<file path="src/rtl/cp0_pkg.sv">
// Shared CP0 definitions: operation codes, register numbers, bit positions and
// controller state encodings.
package cp0_pkg;

  localparam logic [1:0] OP_NONE = 2'd0;
  localparam logic [1:0] OP_MFC0 = 2'd1;
  localparam logic [1:0] OP_MTC0 = 2'd2;
  localparam logic [1:0] OP_ERET = 2'd3;

  localparam logic [4:0] REG_STATUS = 5'd12;
  localparam logic [4:0] REG_CAUSE  = 5'd13;
  localparam logic [4:0] REG_EPC    = 5'd14;
  localparam logic [4:0] REG_EHBR   = 5'd15;

  localparam int STATUS_IE  = 0;
  localparam int STATUS_EXL = 1;
  localparam int CAUSE_IP   = 8;

  typedef enum logic [1:0] {
    ST_IDLE = 2'd0,
    ST_PEND = 2'd1,
    ST_ISR  = 2'd2
  } cp0_state_e;

endpackage

</file>
<file path="src/rtl/cp0_ctrl_irq_sync.sv">
// Synchroniser for the asynchronous interrupt line followed by a rising-edge
// detector that emits a one-cycle pulse per new request.
module irq_sync #(
  parameter int IRQ_SYNC = 2
) (
  input  logic clk,
  input  logic rst,
  input  logic ir_in,
  output logic irq_pulse
);

  logic [IRQ_SYNC-1:0] sync_q;
  logic                last_q;

  always_ff @(posedge clk) begin
    if (rst) begin
      sync_q <= '0;
      last_q <= 1'b0;
    end else begin
      sync_q <= {sync_q[IRQ_SYNC-2:0], ir_in};
      last_q <= sync_q[IRQ_SYNC-1];
    end
  end

  // A held level produces only one pulse; a fresh edge is needed to re-arm.
  assign irq_pulse = sync_q[IRQ_SYNC-1] & ~last_q;

endmodule

</file>
<file path="src/rtl/cp0_ctrl.sv">
// Coprocessor-0 controller: STATUS/CAUSE/EPC/EHBR registers, interrupt
// acceptance, ERET and the datapath force-jump redirect.
//
// state | meaning
// IDLE  | no interrupt outstanding
// PEND  | interrupt pending, waiting for IE & ~EXL & safe
// ISR   | handler running, waiting for ERET
module cp0_ctrl
  import cp0_pkg::*;
#(
  parameter logic [31:0] EHBR_RST = 32'h0000_0010,
  parameter int          IRQ_SYNC = 2
) (
  input  logic        clk,
  input  logic        rst,
  input  logic        ir_in,
  output logic        ir_ack,
  input  logic        en,
  input  logic [1:0]  oper,
  input  logic [4:0]  addr_r,
  output logic [31:0] data_r,
  input  logic [4:0]  addr_w,
  input  logic [31:0] data_w,
  input  logic [31:0] ret_addr,
  input  logic        safe,
  output logic        jump_en,
  output logic [31:0] jump_addr,
  output logic        flush
);

  cp0_state_e  state_q, state_d;
  logic        ie_q, exl_q, pend_q;
  logic [31:0] epc_q, ehbr_q;
  logic        irq_pulse, is_eret, is_mtc0, accept;

  irq_sync #(.IRQ_SYNC(IRQ_SYNC)) u_irq_sync (
    .clk       (clk),
    .rst       (rst),
    .ir_in     (ir_in),
    .irq_pulse (irq_pulse)
  );

  assign is_eret = en && (oper == OP_ERET);
  assign is_mtc0 = en && (oper == OP_MTC0);
  // ERET wins over an accept in the same cycle; the interrupt stays pending.
  assign accept  = (state_q == ST_PEND) && ie_q && !exl_q && safe && !is_eret;

  always_comb begin
    state_d   = state_q;
    jump_en   = 1'b0;
    jump_addr = '0;
    ir_ack    = 1'b0;
    case (state_q)
      ST_IDLE: if (pend_q || irq_pulse) state_d = ST_PEND;
      ST_PEND: if (accept) state_d = ST_ISR;
      ST_ISR:  if (is_eret) state_d = pend_q ? ST_PEND : ST_IDLE;
      default: state_d = ST_IDLE;
    endcase
    if (is_eret) begin
      jump_en   = 1'b1;
      jump_addr = epc_q;
    end else if (accept) begin
      jump_en   = 1'b1;
      jump_addr = ehbr_q;
      ir_ack    = 1'b1;
    end
  end

  assign flush = jump_en;

  always_ff @(posedge clk) begin
    if (rst) begin
      state_q <= ST_IDLE;
      ie_q    <= 1'b0;
      exl_q   <= 1'b0;
      pend_q  <= 1'b0;
      epc_q   <= '0;
      ehbr_q  <= {EHBR_RST[31:2], 2'b00};
    end else begin
      state_q <= state_d;
      if (is_mtc0) begin
        case (addr_w)
          REG_STATUS: begin
            ie_q  <= data_w[STATUS_IE];
            exl_q <= data_w[STATUS_EXL];
          end
          REG_EPC:  epc_q  <= data_w;
          REG_EHBR: ehbr_q <= {data_w[31:2], 2'b00};
          default: ;
        endcase
      end
      // Later assignments override a coincident MTC0 to STATUS or EPC.
      if (accept) begin
        epc_q <= ret_addr;
        exl_q <= 1'b1;
      end else if (is_eret) begin
        exl_q <= 1'b0;
      end
      if (irq_pulse)   pend_q <= 1'b1;
      else if (accept) pend_q <= 1'b0;
    end
  end

  always_comb begin
    data_r = '0;
    case (addr_r)
      REG_STATUS: begin
        data_r[STATUS_IE]  = ie_q;
        data_r[STATUS_EXL] = exl_q;
      end
      REG_CAUSE: data_r[CAUSE_IP] = pend_q;
      REG_EPC:   data_r = epc_q;
      REG_EHBR:  data_r = ehbr_q;
      default: ;
    endcase
  end

endmodule

</file>
<file path="config.mk">
export PLATFORM = ihp-sg13g2
export DESIGN_NAME = cp0_ctrl
export DESIGN_NICKNAME = d
export VERILOG_FILES = /design/src/rtl/cp0_pkg.sv /design/src/rtl/cp0_ctrl_irq_sync.sv /design/src/rtl/cp0_ctrl.sv
export SDC_FILE = /design/constraint.sdc
export NUM_CORES = 1
export LEC_CHECK = 0
export BUFFER_PORTS_ARGS = -buffer_cell sg13g2_buf_1
export CORE_MARGIN = 25
export CORE_UTILIZATION = 50
export CTS_CLUSTER_DIAMETER = 200
export DETAILED_ROUTE_END_ITERATION = 10
export MAX_ROUTING_LAYER = Metal4
export PLACE_DENSITY = 0.85
export SYNTH_ARGS = -nofsm -noshare
export SYNTH_HDL_FRONTEND = slang
export SYNTH_SLANG_ARGS = --single-unit
export TNS_END_PERCENT = 20
</file>
<file path="constraint.sdc">
create_clock -name clk -period 1.2 [get_ports clk]
set_clock_uncertainty 0.1 [all_clocks]
set_input_delay 0.18 -clock clk [delete_from_list [all_inputs] [get_ports clk]]
set_output_delay 0.18 -clock clk [all_outputs]
set_load 0.01 [all_outputs]
</file>
# Word level (Yosys, flattened, before mapping)
# Cells that the tools add are included.
[classes]
addsub = 0
mul = 0
n_div = 0
magnitude_cmp = 0
eq_ne = 14
shift = 0
mux = 23
n_bitwise = 2
n_reduce_logical = 20
[ops]
columns = ["cell", "n"]
rows = [
  ["$mux W32", 5],
  ["$pmux W23 S2", 1],
  ["$eq A5 B4 Y1 const B", 7],
  ["$pmux W6 S2", 1],
  ["$mux W1", 10],
  ["$reduce_and A2 Y1", 4],
  ["$eq A2 B2 Y1 const B", 3],
  ["$logic_and A1 B1 Y1", 6],
  ["$mux W2", 3],
  ["$ne A2 B2 Y1 const B", 3],
  ["$pmux W2 S3", 1],
  ["$reduce_bool A2 Y1", 3],
  ["$reduce_bool A3 Y1", 2],
  ["$pmux W2 S2", 1],
  ["$pmux W1 S3", 1],
  ["$reduce_and A3 Y1", 1],
  ["$eq A2 B1 Y1 const B", 1],
  ["$logic_not A1 Y1", 2],
  ["$logic_not A2 Y1", 1],
  ["$and A1 B1 Y1", 1],
  ["$logic_or A1 B1 Y1", 1],
  ["$not A1 Y1", 1],
]
[word_totals]
regBits = 70
latch_bits = 0
ram_bits = 0
romBits = 0
in_bits = 81
out_inout_bits = 67
word_cells = 67
n_memories = 0

# Longest topological paths before layout
# Gate-level depths: netlist of the first run.
[logic_depth]
ltp_word = 7
mapped_depth = 7

# Cells and area by module
# Synthesis of the first run repeated with hierarchy kept, for this count alone.
[hier_totals]
hier_cells = 573
area_unflattened_um2 = 8231.9
[modules_own_cells]
columns = ["mod", "n_inst", "cells_each", "area_per_inst_um2", "seq_area_each_um2"]
rows = [
  ["cp0_ctrl", 1, 565, 8034.1, 3282.2],
  ["irq_sync", 1, 8, 197.8, 147.0],
]

# Worst setup path after synthesis of the first run
# Ideal clock, no wire load.
[synth_path]
path_kind = "input to output"
startpoint = "input addr_r[4]"
endpoint = "output data_r[26]"
arrival_ns = 0.814
required_ns = 0.920
path_slack_ns = 0.106
path_stages = 6
n_path_buf = 2
cell_sequence = "nand3b_1 nor2_2 and2_2 buf_8 buf_16 a21o_1"
[synth_via]
elab_chain_len = 2
elab_cells_between_ends = 3
[synth_lines]
columns = ["item", "line", "source"]
rows = [
  ["start: declaration", "cp0_ctrl.sv:20", "input logic [4:0] addr_r,"],
  ["$eq A5 B4 Y1", "cp0_ctrl.sv:106", "case (addr_r)"],
  ["$pmux W23 S2 *", "cp0_ctrl.sv:106", ""],
  ["end: declaration", "cp0_ctrl.sv:21", "output logic [31:0] data_r,"],
]
# Every way passes the cells marked *; elsewhere a longest branch is shown, timed or not.

# Worst setup path in the final report of the first run
[layout_path]
startpoint = "register ie_q"
endpoint = "output jump_addr[16]"
[layout_via]
elab_chain_len = 6
[layout_lines]
columns = ["item", "line", "source"]
rows = [
  ["start: declaration", "cp0_ctrl.sv:32", "logic ie_q, exl_q, pend_q;"],
  ["start signal: assignment", "cp0_ctrl.sv:84", "ie_q <= data_w[STATUS_IE];"],
  ["$logic_and A1 B1 Y1 (4 in a row)", "cp0_ctrl.sv:46", "assign accept = (state_q == ST_PEND) && ie_q && !exl_q && safe && !is_eret;"],
  ["$mux W32", "cp0_ctrl.sv:62", "end else if (accept) begin"],
  ["$mux W32", "cp0_ctrl.sv:59", "if (is_eret) begin"],
  ["end: declaration", "cp0_ctrl.sv:27", "output logic [31:0] jump_addr,"],
]
# Every way passes these cells.

==> results.cfg, run 1 <==
[status]
run_status = finished, violations left
violations = max-fanout violations, negative setup slack

[drt]
drt-initial-drc-count = 348
routed_wl_um = 24300
drc = 0
vias = 5195
ant_nets = 0
first_pass_iters = 4
viasPerCell = 5.58
routedWlPerCell_um = 26.1

[logic_synthesis]
ys_ff_latch = 70
avgSynthCellArea_um2 = 14.1
synth_compound_area_share_pct = 19.4
yosysUniqueCellTypes = 25
yosys-top-cells-area = dfrbpq_1, nand2_1, mux2_1
ys_warn_count = 1
syn_inst = 573
synthMuxAreaShare_pct = 7.85
yosysTopAreaCell = dfrbpq_1
yosysSeqAreaShare_pct = 42.4
synth_comb_area_leader = compound AO/OA/AOI/OAI gates
yosys.area_share.xor_xnor_pct = 0
synth.cell_area_um2 = 8090
synth_top_area_share_pct = 42.4
yosys.area_share.simple_pct = 18.6

[sta]
rsz0062_at_grt = yes
worst_slew_pin_slew_ns = 0.257
drv_slew = 0
period_share_pct = 129
final-hold-violation-count = 0
min_period_ns = 1.55
fin_ws_ns = -0.349
drv_fanout = 1
relSlewSlack_pct = 89.7
max_freq_mhz = 646
timing.hold.ws_ns = 0.0227
setup_viol = 95

[floorplan]
num_rows = 33
fp.dieArea_um2 = 31400
io_pins = 148
nWellTaps = 0
core_um2 = 15800
die_y_um = 177
die_w_um = 177
start_util_pct = 51.2

[clocking]
clk_latency_ns = 0.33
cts_buffer_depth = 2
root_buffer = buf_4
clk_pin_slew_worst_paths_ns = 0.03
cts_buffers = 17
clock-sinks = 70
cts_tree = built
htreeDepth = 4

[placement]
io_buffers = 147
finalWeightedCongestion = 0.715
place_ws_ns = -0.255
dpl_cell_area_um2 = 10200
dpl.hpwl_um = 17700

[layout]
area_growth_pct = 49.5
fin_nets = 1004
design_area_um2 = 12100
antenna_cells = 0
drive_gt1_share_pct = 15.7
fillers = 647
final_util_pct = 76.5

[power]
ir_drop_v = 0.0174
leakagePower_nw = 341
power_density_nw_per_um2 = 436

[hold_path]
hp-class = in -> reg
min_path_cells = 4
hold_start = data_w[0]
hold-path-endpoint = ie_q

[global_routing]
grt.total_usage_pct = 14.3
grt_overflow = 0
grt_max_degree = 17
grt_pass1_wl_um = 36700
grt_pass1_vias = 5158
antenna_found_initial = 0

[job]
maxCapViolCount = 0

[setup_path]
end_kind = primary output
cp-start-kind = flip-flop
cp.arrival_ns = 1.27
required_ns = 0.92
worstReg2RegEnd = epc_q[6]
crit-reg2reg-launch = state_q[0]
reg2regPathDepth = 9
crit_fanout = 8
critical_path_class = reg -> out
r2r_slack_ns = -0.12
==> sequential cells by signal (all words and copies together) (netlist names) <==
register           count
pend_q                 1
ehbr_q                30
epc_q                 32
u_irq_sync.sync_q      2
u_irq_sync.last_q      1
exl_q                  1
ie_q                   1
state_q                2
==> final cells by class <==
class	instances	area (um^2)	share of cell area, %
clock inverter	10	54.4	0.450
inverter	70	388	3.21
tie	70	508	4.20
multi-input combinational	385	3720	30.7
clock buffer	17	392	3.24
timing repair buffer	309	3610	29.8
sequential	70	3430	28.4
==> cells in the final DEF, fill, tap and decap left out, types with 2 or more instances in the layout <==
master / netlist / routed
nand3_1: 4 / 4
buf_8: 6 / 42
o21ai_1: 65 / 65
dlygate4sd3_1: 0 / 63
dfrbpq_1: 70 / 69
nor2_1: 6 / 6
buf_16: 1 / 4
nand2_1: 127 / 127
tiehi: 1 / 70
buf_2: 19 / 79
and4_1: 2 / 2
a21o_1: 29 / 29
nor2b_1: 6 / 5
buf_1: 13 / 127
a21oi_1: 65 / 64
buf_4: 8 / 11
nor2_2: 3 / 3
and2_1: 35 / 34
mux2_1: 35 / 35
inv_1: 70 / 78
nand4_1: 2 / 2
a22oi_1: 2 / 2
and2_2: 1 / 2
==> where the power goes <==
group | internal, mW | total, mW | switching (mW)
combinational | 0.219 | 0.404 | 0.185
clock | 1.03 | 1.70 | 0.669
sequential | 3.17 | 3.17 | 0.00499
==> synthesized netlist by cell type, drive strengths merged <==
library cell    n
dfrbpq         70
nand2b          1
nand3b          1
tiehi           1
and3            1
buf            47
a21o           29
mux2           35
nand2         127
a21oi          65
and4            2
nand3           4
nand4           2
o21ai          65
and2           36
nor2b           6
inv            70
a22oi           2
nor2            9
==> per-layer routing <==
layer / GRT usage (%) / wire length (um) / share of wire [%]
Metal2: 28.0 / 12800 / 53
Metal3: 14.5 / 9670 / 40
Metal4: 0.272 / 1760 / 7.3
Metal5: - / 0 / 0
==> critical path, cell delays in order (launching register included) <==
cell and delay, ns:
dfrbpq_1 0.19, nor2b_2 0.12, nand3_1 0.15, buf_8 0.14, buf_8 0.09, o21ai_1 0.12
buf_2 0.12
==> repair_timing <==
action,CTS,global route
setup buffers,4,6
setup endpoints to repair,79,101
resized for setup,81,15
gates cloned,0,0
pin swaps,45,9
hold buffers,63,0
hold endpoints to repair,63,0
==> logic make-up (layout without fill, tap and decap cells) <==
| kind of cell | Yosys count | in the layout |
|---|---|---|
| and+or+nand+nor | 189 | 189 |
| AOI/OAI and AO/OA | 161 | 161 |
| buffers and inverters | 117 | 406 |
| DFF | 70 | 70 |
| muxes | 35 | 35 |
| other | 1 | 70 |
==> worst max-delay path by stage <==
stage               startpoint            end  slack [ns]  cells after the start
finish                    ie_q  jump_addr[16]       -0.35                      6
detailed placement     oper[0]       epc_q[9]       -0.25                      8
CTS                 state_q[0]   jump_addr[9]       -0.29                      6
global placement     addr_r[4]     data_r[23]       -0.11                      8
global route              ie_q  jump_addr[31]       -0.43                      6
floorplan            addr_r[4]     data_r[26]        0.11                      6
==> per-stage QoR <==
stage	total power [mW]	cells	TNS (ns)
finish	5.27	931	-14.67
global route	5.42	931	-20.96
CTS	5.28	926	-11.90
detailed placement	3.46	832	-8.62
global placement	3.45	830	-4.14
floorplan	3.32	642	0
Power figures use the tool's default switching activity.
==> inputs of run 2 (changes only) <==
==> constraint.sdc (replaced) <==
create_clock -name clk -period 1.6 [get_ports clk]
set_clock_uncertainty 0.1 [all_clocks]
set_input_delay 0.24 -clock clk [delete_from_list [all_inputs] [get_ports clk]]
set_output_delay 0.24 -clock clk [all_outputs]
set_load 0.01 [all_outputs]
==> run 2 against run 1 <==
Against the previous run:
- the run still ends with max-fanout violations, negative setup slack unresolved
- register-to-register slack gained 0.53 ns
- worst setup slack better by 0.34 ns
- first-iteration DRC count decreased by 15%
- combinational power shrank 44%
- final cell count down 6.4%
- worst hold slack worse by 0.016 ns
- largest cell class unchanged
==> results.cfg, run 2 (synthesis results as in run 1) <==
[setup_path]
crit-reg2reg-launch = ie_q
crit_start = ie_q
cp-endpoint = jump_addr[14]
r2r_slack_ns = 0.41
crit_path_cell_trace = nor2b_2, nand3_1, buf_2, buf_1, o21ai_1, buf_2
required_ns = 1.26
worstReg2RegEnd = epc_q[2]
cp_common_cell = buf_2
cp-start-kind = flip-flop
critical_path_class = reg -> out
end_kind = primary output
cp_slowest_cell = dfrbpq_2
crit_fanout = 3
crit_path_max_incr_delay_ns = 0.18
cp.arrival_ns = 1.26
reg2regPathDepth = 6

[global_routing]
grt_pass1_vias = 4800
grt_overflow = 0
grt.total_usage_pct = 12.9
grt_pass1_wl_um = 33200
antenna_found_initial = 0
grt_max_degree = 17

[status]
run_status = finished, violations left
violations = max-fanout violations, negative setup slack

[drt]
vias = 4769
highest_layer = Metal4
metal2Wirelength_um = 11800
dr_wl_metal4_um = 1090
routed_wl_um = 22100
viasPerCell = 5.48
drt-initial-drc-count = 297
first_pass_iters = 5
drc = 0
routed-wl-metal3_um = 9130
routedWlPerCell_um = 25.3
ant_nets = 0

[floorplan]
io_pins = 148
nWellTaps = 0
die_w_um = 177
num_rows = 33
die_y_um = 177
core_um2 = 15800
fp.dieArea_um2 = 31400
start_util_pct = 51.2

[placement]
place_ws_ns = -0.00906
dpl.hpwl_um = 17500
io_buffers = 147
finalWeightedCongestion = 0.718

[clocking]
clk_pin_slew_worst_paths_ns = 0.03
cts_tree = built
htreeDepth = 4
cts_buffers = 17
clock-sinks = 70
root_buffer = buf_4
clk_latency_ns = 0.33
cts_buffer_depth = 2

[job]
maxCapViolCount = 0

[sta]
fin_ws_ns = -0.00498
drv_fanout = 1
period_share_pct = 100
setup_viol = 1
max_freq_mhz = 623
relSlewSlack_pct = 90.1
min_period_ns = 1.60
worst_slew_pin_slew_ns = 0.247
drv_slew = 0
final-hold-violation-count = 0
rsz0062_at_grt = yes
setup_tns_ns = -0.00498

[layout]
top_regs = epc_q (32), ehbr_q (30)
regMostFlops = epc_q
final_common_cell = buf_1
area_growth_pct = 32.9
drive_gt1_share_pct = 8.61
final_cell_mix = buf_1, nand2_1, inv_1, tiehi, dfrbpq_1
antenna_cells = 0
largest_register_ffs = 32
fillers = 796
fin_nets = 944

[hold_path]
hp-class = in -> reg

[power]
leakagePower_nw = 379
power_density_nw_per_um2 = 362
ir_drop_v = 0.00627
==> run 2: worst max-delay path, delay by kind of cell (launching register included) <==
kind | cells | cell delay, ns
buf+inv | 3 | 0.37
simple gates | 2 | 0.25
flops | 1 | 0.18
compound gates | 1 | 0.13
==> run 2: layer usage <==
layer	track usage, %	up-vias
Metal1	-	2414
Metal2	24.6	2182
Metal3	13.8	173
Metal4	0.0858	0
Metal5	-	-
==> run 2: per-stage QoR <==
stage                     std cells  total power [mW]  utilization (%)  area (um^2)  hold WS [ns]
final                           871              3.89             68.0        10800       0.00630
after floorplan                 642              2.49                -         8590         0.146
after global placement          806              2.56             61.1         9660         0.150
after global routing            871              4.00             68.0        10800     0.0000741
after CTS                       864              3.89             67.1        10600      0.000227
after detailed placement        807              2.57             61.1         9670         0.159
==> run 2: cell type report <==
cell class | count | area [um^2] | area share [%]
clock buffers | 17 | 392 | 3.64
clock inverters | 10 | 54.4 | 0.506
inverters | 70 | 381 | 3.54
multi-input cells | 385 | 3710 | 34.5
flip-flops and latches | 70 | 3430 | 31.9
tie cells | 70 | 508 | 4.72
repair buffers | 249 | 2280 | 21.2
==> run 2: what timing repair did <==
item,4_1_cts,5_1_grt
setup endpoints to repair,22,53
pin swaps,2,16
setup buffers,2,4
gates resized for setup,8,27
hold buffers,28,3
endpoints found under the hold margin,28,3
==> run 2: how the worst min path moves through the flow <==
stage	start	endpoint	slack (ns)	cells past startpoint
2_1_floorplan	u_irq_sync.sync_q[0]	u_irq_sync.sync_q[1]	0.15	1
3_3_place_gp	u_irq_sync.sync_q[0]	u_irq_sync.sync_q[1]	0.15	1
3_5_place_dp	u_irq_sync.sync_q[0]	u_irq_sync.sync_q[1]	0.16	1
4_1_cts	data_w[27]	ehbr_q[27]	0.0002	3
5_1_grt	ret_addr[15]	epc_q[15]	0.00007	3
6_report	data_w[27]	ehbr_q[27]	0.006	3
==> run 2: where the power goes <==
part	switching, mW	internal (mW)
registers	0.00406	2.37
clock network	0.511	0.771
logic	0.123	0.104
total	0.638	3.25
